**config.mk**
```make
export PLATFORM = asap7
export DESIGN_NAME = dec_ram_drain
export DESIGN_NICKNAME = d
export VERILOG_FILES = /design/src/rtl/dec_ram_drain.sv
export SDC_FILE = /design/constraint.sdc
export NUM_CORES = 1
export LEC_CHECK = 0
export ABC_AREA = 1
export ABC_CLOCK_PERIOD_IN_PS = 435
export BUFFER_PORTS_ARGS = -buffer_cell BUFx2_ASAP7_75t_R
export CAP_MARGIN = 30
export CORE_MARGIN = 3
export CORE_UTILIZATION = 55
export CORNER = BC
export DETAILED_ROUTE_END_ITERATION = 8
export HOLD_SLACK_MARGIN = 12.0
export PLACE_DENSITY_LB_ADDON = 0.08
export SLEW_MARGIN = 15
export SYNTH_ARGS = -nofsm -noshare
export SYNTH_HDL_FRONTEND = slang
export SYNTH_SLANG_ARGS = --single-unit
```
**constraint.sdc**
```tcl
# times in ps, capacitances in fF
create_clock -name clk -period 435 [get_ports clk]
set_input_delay 0 -clock clk [delete_from_list [all_inputs] [get_ports clk]]
set_output_delay 0 -clock clk [all_outputs]
set_load 1 [all_outputs]
```
**src/rtl/dec_ram_drain.sv**
```systemverilog
// Drains one frame of decision bits from a decision RAM bank and packs them LSB-first into an OUT_WIDTH stream.
// Optional feature: define DEC_DRAIN_PARITY_EN to add m_parity (XOR of the frame) on the m_last word.
module dec_ram_drain #(
   parameter int ADDR_WIDTH = 8,
   parameter int FRAME_LEN  = 256,
   parameter int OUT_WIDTH  = 8
) (
   input  logic                  clk,
   input  logic                  rst_n,
   input  logic                  start,
   input  logic                  start_bank,
   output logic [ADDR_WIDTH-1:0] ram_address,
   output logic                  ram_cs,
   output logic                  ram_we,
   output logic                  ram_rs,
   input  logic                  ram_data,
   output logic [OUT_WIDTH-1:0]  m_data,
   output logic                  m_valid,
   output logic                  m_last,
   input  logic                  m_ready,
`ifdef DEC_DRAIN_PARITY_EN
   output logic                  m_parity,
`endif
   output logic                  busy,
   output logic                  done
);
   localparam int CNT_W = (OUT_WIDTH > 1) ? $clog2(OUT_WIDTH) : 1;
   localparam logic [ADDR_WIDTH-1:0] LAST_ADDR = ADDR_WIDTH'(FRAME_LEN - 1);
   localparam logic [CNT_W-1:0]      LAST_BIT  = CNT_W'(OUT_WIDTH - 1);

   typedef enum logic [1:0] {IDLE, READ, FLUSH} state_t;
   state_t state;

   logic [ADDR_WIDTH-1:0] addr;
   logic                  cap_valid;
   logic                  cap_last;
   logic [OUT_WIDTH-1:0]  pack_data;
   logic [CNT_W-1:0]      pack_cnt;
   logic                  pack_full;
   logic                  pack_last;

   logic                  hold_free;
   logic                  take;
   logic                  word_done;
   logic                  load_from_pack;
   logic                  load_from_cap;
   logic                  issue;
   logic [OUT_WIDTH-1:0]  word;

   // A completed word that cannot enter the holding register parks in the packing
   // register; issue stalls so no capture ever arrives while it is parked.
   always_comb begin
      hold_free      = !m_valid || m_ready;
      take           = cap_valid && !pack_full;
      word           = pack_data | (OUT_WIDTH'(ram_data) << pack_cnt);
      word_done      = take && (cap_last || (pack_cnt == LAST_BIT));
      load_from_pack = pack_full && hold_free;
      load_from_cap  = word_done && hold_free;
      issue          = (state == READ) && !pack_full && !(word_done && !hold_free);
   end

   assign ram_cs      = issue;
   assign ram_address = addr;
   assign ram_we      = 1'b0;
   assign busy        = (state != IDLE);

   always_ff @(posedge clk or negedge rst_n) begin
      if (!rst_n) begin
         state     <= IDLE;
         addr      <= '0;
         ram_rs    <= 1'b0;
         cap_valid <= 1'b0;
         cap_last  <= 1'b0;
         pack_data <= '0;
         pack_cnt  <= '0;
         pack_full <= 1'b0;
         pack_last <= 1'b0;
         m_data    <= '0;
         m_valid   <= 1'b0;
         m_last    <= 1'b0;
         done      <= 1'b0;
      end else begin
         done      <= 1'b0;
         cap_valid <= issue;
         cap_last  <= issue && (addr == LAST_ADDR);

         case (state)
            IDLE: begin
               if (start) begin
                  state  <= READ;
                  ram_rs <= start_bank;
                  addr   <= '0;
               end
            end
            READ: begin
               if (issue) begin
                  if (addr == LAST_ADDR) begin
                     state <= FLUSH;
                     addr  <= '0;
                  end else begin
                     addr <= addr + ADDR_WIDTH'(1);
                  end
               end
            end
            FLUSH: begin
               if (m_valid && m_ready && m_last) begin
                  state <= IDLE;
                  done  <= 1'b1;
               end
            end
            default: state <= IDLE;
         endcase

         if (load_from_pack) begin
            pack_full <= 1'b0;
            pack_data <= '0;
            pack_cnt  <= '0;
         end else if (take) begin
            if (word_done) begin
               pack_cnt <= '0;
               if (hold_free) begin
                  pack_data <= '0;
               end else begin
                  pack_data <= word;
                  pack_full <= 1'b1;
                  pack_last <= cap_last;
               end
            end else begin
               pack_data <= word;
               pack_cnt  <= pack_cnt + CNT_W'(1);
            end
         end

         if (load_from_pack) begin
            m_data  <= pack_data;
            m_valid <= 1'b1;
            m_last  <= pack_last;
         end else if (load_from_cap) begin
            m_data  <= word;
            m_valid <= 1'b1;
            m_last  <= cap_last;
         end else if (m_valid && m_ready) begin
            m_valid <= 1'b0;
            m_last  <= 1'b0;
         end
      end
   end

`ifdef DEC_DRAIN_PARITY_EN
   logic par_acc;
   logic par_next;

   assign par_next = par_acc ^ (take & ram_data);

   // Running XOR over captured bits, cleared when a new frame is accepted.
   always_ff @(posedge clk or negedge rst_n) begin
      if (!rst_n) begin
         par_acc  <= 1'b0;
         m_parity <= 1'b0;
      end else begin
         if ((state == IDLE) && start) par_acc <= 1'b0;
         else                          par_acc <= par_next;

         if (load_from_pack)              m_parity <= pack_last & par_acc;
         else if (load_from_cap)          m_parity <= cap_last & par_next;
         else if (m_valid && m_ready)     m_parity <= 1'b0;
      end
   end
`endif

endmodule

```
# Word level (Yosys, flattened, before mapping)
# Index checks and enable logic that the tools add are counted.
[totals]
ff_bits = 37
latchBits = 0
mem_bits_rw = 0
romBits = 0
in_bits = 6
out_inout_bits = 23
wordCells = 85
memories = 0
[op_classes]
addsub = 2
multipliers = 0
n_div = 0
n_lt_le_gt_ge = 0
n_eq_ne = 9
shifts = 1
mux = 29
bitwise = 3
n_reduce_logical = 28
[ops]
columns = ["operator", "n"]
rows = [
  ["2-to-1 mux 8 bit", 9],
  ["one-hot mux 8 bit (2 select lines)", 1],
  ["2-to-1 mux 1 bit", 11],
  ["logical AND 1 bit", 10],
  ["nonzero test 2 bit", 5],
  ["2-to-1 mux 3 bit", 3],
  ["adder 8 x 1 -> 8 bit (second input constant)", 1],
  ["equality test 8 bit (second input constant)", 1],
  ["2-to-1 mux 2 bit", 4],
  ["bitwise OR 8 bit", 1],
  ["AND reduction 4 bit", 2],
  ["left shift 1 x 3 -> 8 bit", 1],
  ["!= test 2 bit (second input constant)", 3],
  ["one-hot mux 2 bit (3 select lines)", 1],
  ["AND reduction 3 bit", 2],
  ["zero test 1 bit", 4],
  ["!= test 2 x 1 -> 1 bit (second input constant)", 2],
  ["adder 3 x 1 -> 3 bit (second input constant)", 1],
  ["equality test 3 bit (second input constant)", 1],
  ["nonzero test 3 bit", 1],
  ["equality test 2 x 1 -> 1 bit (second input constant)", 1],
  ["equality test 2 bit (second input constant)", 1],
  ["zero test 2 bit", 1],
  ["logical OR 1 bit", 2],
  ["2 further kinds", 3],
]

# Depth between registers and ports, before layout
# Gate-level depths: netlist of the first run.
[depth]
ltp_word = 8
mapped_depth = 9
depth_no_buf = 8

# Worst setup path before layout of the first run
# No wires, ideal clock.
[synth_timing]
path_kind = "reg-to-reg"
startpoint = "register pack_cnt[2]"
endpoint = "register m_data[2]"
setup_time_ps = 14.7
arrival_ps = 171.9
setup_slack_ps = 248.3
stages_incl_launch_ff = 9
path_buffers = 2
synth_period_minus_slack_ps = 186.7
path_cell_list = "DFFASRHQNx1 INVx8 NAND2x2 AOI21x1 AO21x1 BUFx4f BUFx6f NOR2x1 AO21x1"
[synth_between]
elab_chain_cells = 5
word_cells_on_any_way = 9
cone_classes = "eq/ne (1); shift (1); mux (2); bitwise (1); reduce/logical (4)"
[synth_lines]
columns = ["item", "line", "text"]
rows = [
  ["from (decl)", "38", "logic [CNT_W-1:0] pack_cnt;"],
  ["from (signal assigned)", "130", "pack_cnt <= pack_cnt + CNT_W'(1);"],
  ["equality test 3 bit", "56", "word_done = take && (cap_last || (pack_cnt == LAST_BIT));"],
  ["logical OR 1 bit", "56", ""],
  ["logical AND 1 bit", "56", ""],
  ["logical AND 1 bit", "58", "load_from_cap = word_done && hold_free;"],
  ["nonzero test 2 bit (no line)", "-", ""],
  ["to (signal assigned)", "135", "m_data <= pack_data;"],
  ["to (signal assigned)", "139", "m_data <= word;"],
  ["to (decl)", "17", "output logic [OUT_WIDTH-1:0] m_data,"],
]
# Several ways; a longest one is shown, not always the timed one. The select of a mux whose other input is x is not followed.
# A chain may end at the register's enable or synchronous reset.

# Final worst setup path of the first run
[layout_timing]
startpoint = "register pack_cnt[0]"
endpoint = "register m_data[6]"
# Same word-level chain as after synthesis.

==> flow_summary.toml, run 1 <==
[pwr]
p_per_area_mw_per_mm2 = 4710
p_leak_nw = 18.4
max-vdd-ir-drop_mv = 1.47

[synthesis]
yosys.area.top_type = "DFFASRHQNx1"
avgSynthCellArea_um2 = 0.135
async_reset_ff_share_pct = 100
synth.area.top_cells = "DFFASRHQNx1 45%, AO21x1 9.0%, OAI21x1 7.5%"
yosysWarnings = 1
yosysUniqueCellTypes = 31
synth_seq_cells = 37
yosysMostFrequentCell = "INVx1"
synth-main-ff-cell = "DFFASRHQNx1"
netlist_instances = 231
synth_top_cell_area_share_pct = 45.1
syn-cell-area_um2 = 31.1
netlist_top_cells_count = "45 x INVx1, 37 x DFFASRHQNx1, 32 x AO21x1"
yosysSeqAreaShare_pct = 45.1

[sta]
fmax_mhz = 4070
hold_viol = 0
max_slew.worst_pin.slew_ps = 171
hold_slack_ps = 11.1
tns_ps = 0
skew_ps = 4.20
setup_viol = 0
fin_crit_sh_pct = 56.5
slew_viol_final = 0
slew_headroom_pct = 46.4
rsz0062_at_grt = "no"
min_period_ps = 246

[critical_path]
critPathSlowestCell = "AO21x1"
cp_top_family = "compound AO/OA/AOI/OAI gates"
ff2ff_setup_slack_ps = 189
critPathRequiredTime_ps = 461
start_kind = "flop"
cpPeakStageDelay_ps = 80
crit_start = "pack_cnt[0]"
rr_worst_depth = 6
cp_common_cell = "AO21x1"
rr_startpoint = "pack_cnt[0]"
path_depth = 6
path_cells = "NOR2x2 > NAND2x2 > AOI21x1 > AO21x1 > NOR2x1 > AO21x1"
critical_path_arrival_ps = 272
critPathCapture = "m_data[6]"
worstSetupPathType = "reg -> reg"
worst-path-buf-inv = 0
critPathMaxFanout = 25
reg2reg_to = "m_data[6]"
worst_setup_path_end_kind = "flop"

[final_layout]
drive_gt1_share_pct = 25.0
fin_cells = 364
fin_nets = 317
area_growth_pct = 19.8
antenna_cells = 0

[drt]
drtAntennaViolNets = 0
via_per_inst = 5.86
avgRoutedWirePerCell_um = 1.56
wl_um = 567
dr_wl_m4_um = 65
num_vias = 2132
dr.pass1.iters = 3
m2_length_um = 222
drcViolationCount = 0
route.m3.wl_um = 255
drt-initial-drc-count = 64

[floorplanning]
die_area_um2 = 183
core_area_um2 = 52.3
initial_core_util_pct = 59.4
die_h_um = 13.5
num_rows = 26
die_x_um = 13.5
top_level_ports = 29

[cts]
cts_inserted_buffers = 5
cts_resized = 0
clkTransAtPathRegs_ps = 29
cts_tree = "built"
cts_root_buffer = "BUFx2"
cts.sinks = 37
clkLatencyLatePin_ps = 40
htreeDepth = 2
clockBufferDepth = 2

[outcome]
status = "complete, no violations"

[placement]
dp.cells = 339
dp.final_hpwl_um = 413
port_buffers = 27
place_congestion = 0.537

[global_route]
grt_use_m3_pct = 6.90
track_usage_pct = 3.93
grt_use_m4_pct = 2.08
grt_overflow_total = 0
m2_usage_pct = 9.04
grt_first_pass_wirelength_um = 937
top_usage_layer = "M2"
grt_pass1_vias = 1911
grt_max_degree = 38

[worst_hold_path]
hold_path.class = "in -> async"

[flow_run]
cap_violations = 0
worst register-to-register path, stage by stage (launching register included):
cell and delay, ps:
DFFASRHQNx1 67, NOR2x2 24, NAND2x2 11, AOI21x1 15
AO21x1 80, NOR2x1 22, AO21x1 15
logic make-up (layout without fill, tap and decap cells):
kind of cell | Yosys count | after routing | synth area share [%]
other cells | 2 | 38 | 0.281
buf+inv | 58 | 103 | 10.5
flops | 37 | 37 | 45.1
xor+xnor | 1 | 1 | 0.516
simple gates | 66 | 66 | 21.2
compound gates | 67 | 67 | 22.4
power breakdown:
group          internal, mW  leakage, nW  switching (mW)
Clock                0.0287        0.484          0.0460
Sequential           0.0818         3.95         0.00147
Combinational       0.00717         14.0          0.0103
final cells by class:
type / count / area [µm²]
Clock buffer: 6 / 0.539
Tie cell: 38 / 1.66
Inverter: 51 / 2.43
Timing Repair Buffer: 44 / 3.21
Multi-Input combinational cell: 134 / 13.7
Tap cell: 52 / 1.52
Fill cell: 286 / 15.0
Sequential cell: 37 / 14.0
Clock inverter: 2 / 0.160
worst min-delay path by stage:
stage | start | end | depth (start not counted)
after floorplan | rst_n | cap_last | 0
after global placement | start | state[0] | 3
after detailed placement | start | state[0] | 3
after CTS | start | ram_rs | 6
after global routing | start_bank | ram_rs | 6
final | rst_n | done | 4
repair_timing:
action,in CTS,in global routing
setup buffers,0,0
endpoints found under the hold margin,64,0
hold buffers,17,0
metal layers:
metal / vias to the layer above / share of wire, %
M3: 105 / 45
M6: 0 / 0
M4: 19 / 11
M2: 1156 / 39
M5: 0 / 4.2
M7: - / 0
M1: 852 / -
through the flow:
stage	power, mW	worst slack [ps]	area (µm²)	utilization [%]
after detailed placement	0.101	193	35.3	67.5
after floorplan	0.0942	248	32.7	-
after CTS	0.176	190	37.3	71.2
after global placement	0.101	198	35.3	67.5
after global routing	0.182	180	37.3	71.2
final	0.175	189	37.3	71.2
cell usage in the layout (no fill, tap or decap), types with 2 or more instances in the layout:
cell type and count:
BUFx2 49, INVx1 45, DFFASRHQNx1 37, TIEHIx1 37, AO21x1 32, NOR2x1 24, OAI21x1 20, NAND2x1 11
AOI21x1 10, AND3x1 7, AND2x2 5, INVx2 4, NOR3x1 4, AND4x2 4, NOR2x2 3, AND4x1 3
NAND2x2 2, INVx4 2, OA21x2 2
flip-flops by register name, indices dropped and copies added, names as in the netlist:
register	cells
cap_last	1
cap_valid	1
done	1
m_data	8
m_last	1
m_valid	1
pack_cnt	3
pack_data	8
pack_full	1
pack_last	1
ram_address	8
ram_rs	1
state	2
(Power assumes the default switching activity.)
==> inputs of run 2 (changes only) <==
--- a/config.mk
+++ b/config.mk
@@ -6,11 +6,11 @@
 export NUM_CORES = 1
 export LEC_CHECK = 0
 export ABC_AREA = 1
-export ABC_CLOCK_PERIOD_IN_PS = 435
+export ABC_CLOCK_PERIOD_IN_PS = 200
 export BUFFER_PORTS_ARGS = -buffer_cell BUFx2_ASAP7_75t_R
 export CAP_MARGIN = 30
 export CORE_MARGIN = 3
-export CORE_UTILIZATION = 55
+export CORE_UTILIZATION = 53
 export CORNER = BC
 export DETAILED_ROUTE_END_ITERATION = 8
 export HOLD_SLACK_MARGIN = 12.0
==> constraint.sdc (replaced) <==
# times in ps, capacitances in fF
create_clock -name clk -period 200 [get_ports clk]
set_input_delay 0 -clock clk [delete_from_list [all_inputs] [get_ports clk]]
set_output_delay 0 -clock clk [all_outputs]
set_load 1 [all_outputs]
==> run 2 against run 1 <==
Net effect: critical path depth up 1; via count fell by 0.66%; first-iteration DRC count decreased by 22%; sequential share of layout area shrank 0.76 points; non-clock buffer count up 7; final area grew 2.1%; die area is 2.1% higher; clock power grew 130%; critical endpoint is now ram_address[6].
==> flow_summary.toml, run 2 (synthesis results as in run 1) <==
[floorplanning]
die_area_um2 = 187
initial_core_util_pct = 56.0
top_level_ports = 29
num_rows = 27
die_h_um = 13.7
core_area_um2 = 55.5
die_x_um = 13.7

[global_route]
track_usage_pct = 3.85
grt_pass1_vias = 1969
grt_first_pass_wirelength_um = 929
grt_max_degree = 38
grt_overflow_total = 0

[final_layout]
multi_input_area_um2 = 13.7
area_growth_pct = 22.3
regArea_um2 = 14.0
final_common_cell = "BUFx2"
design_area_um2 = 38.0
final_cell_mix = "49 x BUFx2, 45 x INVx1, 37 x DFFASRHQNx1, 37 x TIEHIx1, 32 x AO21x1"
num-fill-cells = 324
antenna_cells = 0
drive_gt1_share_pct = 26.6
fin_nets = 324

[sta]
rsz0062_at_grt = "no"
slew_headroom_pct = 62.7
fin_crit_sh_pct = 95.9
max_slew.worst_pin.slew_ps = 119
slew_viol_final = 0
fmax_mhz = 5220
skew_ps = 4.36
setup_viol = 0
tns_ps = 0
hold_viol = 0
min_period_ps = 192

[pwr]
p_per_area_mw_per_mm2 = 10300
max-vdd-ir-drop_mv = 4.54
p_leak_nw = 19.5

[cts]
cts_tree = "built"
cts_inserted_buffers = 5
cts_root_buffer = "BUFx2"
cts.sinks = 37
clockBufferDepth = 2
cts_setup_buffers = 0
clkTransAtPathRegs_ps = 28
clkLatencyLatePin_ps = 40
cts_resized = 0
htreeDepth = 2

[drt]
drcViolationCount = 0
wl_um = 563
dr.pass1.iters = 2
num_vias = 2118
drt-initial-drc-count = 50
avgRoutedWirePerCell_um = 1.51
via_per_inst = 5.68
drtAntennaViolNets = 0

[critical_path]
critPathRequiredTime_ps = 226
worst_setup_path_end_kind = "flop"
rr_worst_depth = 7
ff2ff_setup_slack_ps = 8
start_kind = "flop"
crit_start = "pack_cnt[1]"
reg2reg_to = "ram_address[6]"
rr_startpoint = "pack_cnt[1]"
critPathMaxFanout = 8
critPathCapture = "ram_address[6]"
worstSetupPathType = "reg -> reg"
critical_path_arrival_ps = 217

[placement]
place_congestion = 0.529
port_buffers = 27
dpl-instance-area_um2 = 36.1
dp.final_hpwl_um = 422

[outcome]
status = "complete, no violations"

[worst_hold_path]
hold_path.class = "in -> async"

[flow_run]
cap_violations = 0
## run 2: cell types whose count changed in the layout (fill, tap and decap cells not counted), sizes merged
cell	delta
BUF	+7
## run 2: worst min path at each step
stage,start,end,slack [ps],cells past startpoint
floorplan,rst_n,cap_last,-17,0
global placement,start,state[0],20,3
detailed placement,start,state[0],21,3
CTS,rst_n,pack_data[5],14,4
global route,rst_n,pack_data[5],15,4
finish,rst_n,pack_cnt[1],12,4
## run 2: per-layer routing
metal	up-vias	part of all wire, %	GRT usage [%]	routed length, µm
M4	22	11	2.24	64
M7	-	0	0	0
M2	1145	33	7.26	183
M1	866	-	-	-
M3	85	54	8.34	302
M6	0	0	0	0
M5	0	2.3	0.766	13
## run 2: power breakdown
part	total, mW	switching, mW	leakage, nW	internal, mW
Clock	0.172	0.0984	0.544	0.0732
Combinational	0.0382	0.0222	15.0	0.0159
Sequential	0.181	0.00315	3.95	0.178
Total	0.391	0.124	19.5	0.267
## run 2: per-stage QoR
stage	instances	total power, mW	setup slack (ps)	hold WS [ps]	utilization, %
after floorplan	267	0.205	13.3	-16.9	-
after global placement	348	0.219	15.0	20.3	65.0
after detailed placement	348	0.219	13.0	20.6	65.0
after CTS	373	0.394	8.14	14.5	68.5
after global routing	373	0.406	0.549	15.4	68.5
final	373	0.391	8.25	11.6	68.5
## run 2: timing repair
action                     in CTS  in global routing
hold buffers                   17                  0
setup endpoints to repair       0                  0
hold endpoints to repair       65                  0
## run 2: cell type report
class | count | area share [%]
Sequential cell | 37 | 36.9
Clock inverter | 2 | 0.383
Timing Repair Buffer | 51 | 10.2
Multi-Input combinational cell | 134 | 36.1
Tie cell | 38 | 4.37
Inverter | 51 | 6.40
Tap cell | 54 | 4.14
Clock buffer | 6 | 1.57
## run 2: critical path, cell delays in order (launching register included)
cell	delay (ps)
DFFASRHQNx1	58
NOR2x2	19
NAND2x2	8
AOI21x1	18
AOI21x1	15
OAI21x1	36
OAI21x1	14
OAI21x1	7
==> inputs of run 3 (changes only) <==
--- a/config.mk
+++ b/config.mk
@@ -8,13 +8,15 @@
 export ABC_AREA = 1
 export ABC_CLOCK_PERIOD_IN_PS = 200
 export BUFFER_PORTS_ARGS = -buffer_cell BUFx2_ASAP7_75t_R
-export CAP_MARGIN = 30
+export CELL_PAD_IN_SITES_DETAIL_PLACEMENT = 1
+export CELL_PAD_IN_SITES_GLOBAL_PLACEMENT = 1
 export CORE_MARGIN = 3
-export CORE_UTILIZATION = 53
+export CORE_UTILIZATION = 42
 export CORNER = BC
 export DETAILED_ROUTE_END_ITERATION = 8
 export HOLD_SLACK_MARGIN = 12.0
 export PLACE_DENSITY_LB_ADDON = 0.08
+export SKIP_LAST_GASP = 1
 export SLEW_MARGIN = 15
 export SYNTH_ARGS = -nofsm -noshare
 export SYNTH_HDL_FRONTEND = slang
==> run 3 against run 2 <==
Net effect: non-clock buffer count up 5; sequential power is essentially flat; final area rose by 2.1%; clock power is 16% higher; setup slack lost 4.6 ps; global-route usage shrank 0.094 points; flip-flop and latch count stayed put; cell count is 2.9% higher; power is 7.4% higher; combinational power about the same; largest cell class unchanged; highest routed layer unchanged.
==> flow_summary.toml, run 3 (synthesis results as in run 1) <==
[placement]
post-place-ws_ps = 7.41
place_congestion = 0.520
dpl-instance-area_um2 = 36.3
dp.final_hpwl_um = 476
port_buffers = 27
dp.cells = 356

[floorplanning]
initial_core_util_pct = 45.0
die_area_um2 = 213
num_rows = 30
top_level_ports = 29
die_h_um = 14.6
core_area_um2 = 69.1
die_x_um = 14.6

[pwr]
p_per_area_mw_per_mm2 = 10800
p_leak_nw = 20.3
finalPower_uw = 420
max-vdd-ir-drop_mv = 2.67

[final_layout]
final_common_cell = "BUFx2"
drive_gt1_share_pct = 27.8
regArea_um2 = 14.0
final_cell_mix = "49 x BUFx2, 45 x INVx1, 37 x DFFASRHQNx1, 37 x TIEHIx1, 32 x AO21x1"
area_growth_pct = 24.8
design_area_um2 = 38.8
antenna_cells = 0
num-fill-cells = 532
fin_nets = 329
multi_input_area_um2 = 13.7
fin_cells = 384

[critical_path]
critPathRequiredTime_ps = 225
rr_startpoint = "pack_cnt[0]"
critPathSlowestCell = "DFFASRHQNx1"
crit_start = "pack_cnt[0]"
worst-path-buf-inv = 1
start_kind = "flop"
path_cells = "BUFx3 > NOR3x1 > OAI21x1 > OAI21x1 > AOI21x1 > NAND2x2 > NAND2x1 > NAND2x1"
worst_setup_path_end_kind = "flop"
cpPeakStageDelay_ps = 57
critPathMaxFanout = 8
cp_top_family = "simple AND/OR/NAND/NOR gates"
rr_worst_depth = 8
path_depth = 8
critPathCapture = "ram_address[0]"
ff2ff_setup_slack_ps = 4
reg2reg_to = "ram_address[0]"
worstSetupPathType = "reg -> reg"
critical_path_arrival_ps = 222

[drt]
dr.pass1.iters = 2
avgRoutedWirePerCell_um = 1.66
num_vias = 2165
dr_wl_m4_um = 47
drcViolationCount = 0
drtAntennaViolNets = 0
wl_um = 636
drt-initial-drc-count = 39
m2_length_um = 231
route.m3.wl_um = 339
via_per_inst = 5.64

[cts]
clockBufferDepth = 2
clkTransAtPathRegs_ps = 25
cts_root_buffer = "BUFx2"
cts_tree = "built"
clkLatencyLatePin_ps = 39
htreeDepth = 2
cts.sinks = 37
cts_inserted_buffers = 5

[sta]
slew_viol_final = 0
rsz0062_at_grt = "yes"
hold_viol = 0
max_slew.worst_pin.slew_ps = 122
setup_viol = 0
skew_ps = 4.00
slew_headroom_pct = 61.7
layout_setup_ws_ps = 3.61
fin_crit_sh_pct = 98.2
fmax_mhz = 5090
min_period_ps = 196

[global_route]
grt_first_pass_wirelength_mm = 1.04
grt_overflow_total = 0
grt_pass1_vias = 2208
track_usage_pct = 3.76
grt_max_degree = 38

[worst_hold_path]
hold_path.class = "in -> reg"

[outcome]
status = "complete, no violations"

[flow_run]
cap_violations = 0
## run 3: routing by layer
metal  part of all wire [%]  track usage (%)  vias up
M7                        0                0        -
M6                        0                0        0
M5                      2.8             1.11        0
M4                      7.4             1.83       22
M3                       53             8.08       52
M2                       36             7.11     1215
M1                        -                -      876
## run 3: stage by stage
stage                     util [%]  TNS [ps]  hold slack, ps
after global placement        52.6         0            21.0
after floorplan                  -         0           -16.9
after global routing          56.2     -6.27            12.7
after CTS                     55.6         0            12.0
final                         56.2         0            13.2
after detailed placement      52.6         0            21.7
## run 3: how the worst min path moves through the flow
stage | startpoint | end | cells past startpoint
6_report | ram_data | m_data[7] | 6
5_1_grt | start_bank | ram_rs | 6
3_5_place_dp | start | state[0] | 3
2_1_floorplan | rst_n | cap_last | 0
4_1_cts | ram_data | m_data[7] | 6
3_3_place_gp | start | state[0] | 3
## run 3: power breakdown
group	leakage (nW)	internal [mW]	switching, mW
combinational	15.6	0.0156	0.0226
sequential	3.95	0.178	0.00312
clock	0.718	0.107	0.0930
## run 3: worst min-delay path: stages
cell and delay, ps:
BUFx2 10, BUFx2 13, AND3x1 12, INVx1 8
OAI21x1 7, AO21x1 14
## run 3: repair_timing
| item | 4_1_cts | 5_1_grt |
|---|---|---|
| endpoints found under the hold margin | 65 | 0 |
| hold buffers | 16 | 0 |
| setup buffers | 0 | 4 |
| resized for setup | 0 | 0 |
| endpoints found under the setup margin | 0 | 12 |
## run 3: cell type report
cell class / instances / share of cell area (%)
tie cells: 38 / 4.28
clock buffers: 8 / 2.33
multi-input cells: 134 / 35.3
flip-flops and latches: 37 / 36.1
well taps: 60 / 4.51
repair buffers: 56 / 11.2
inverters: 51 / 6.27
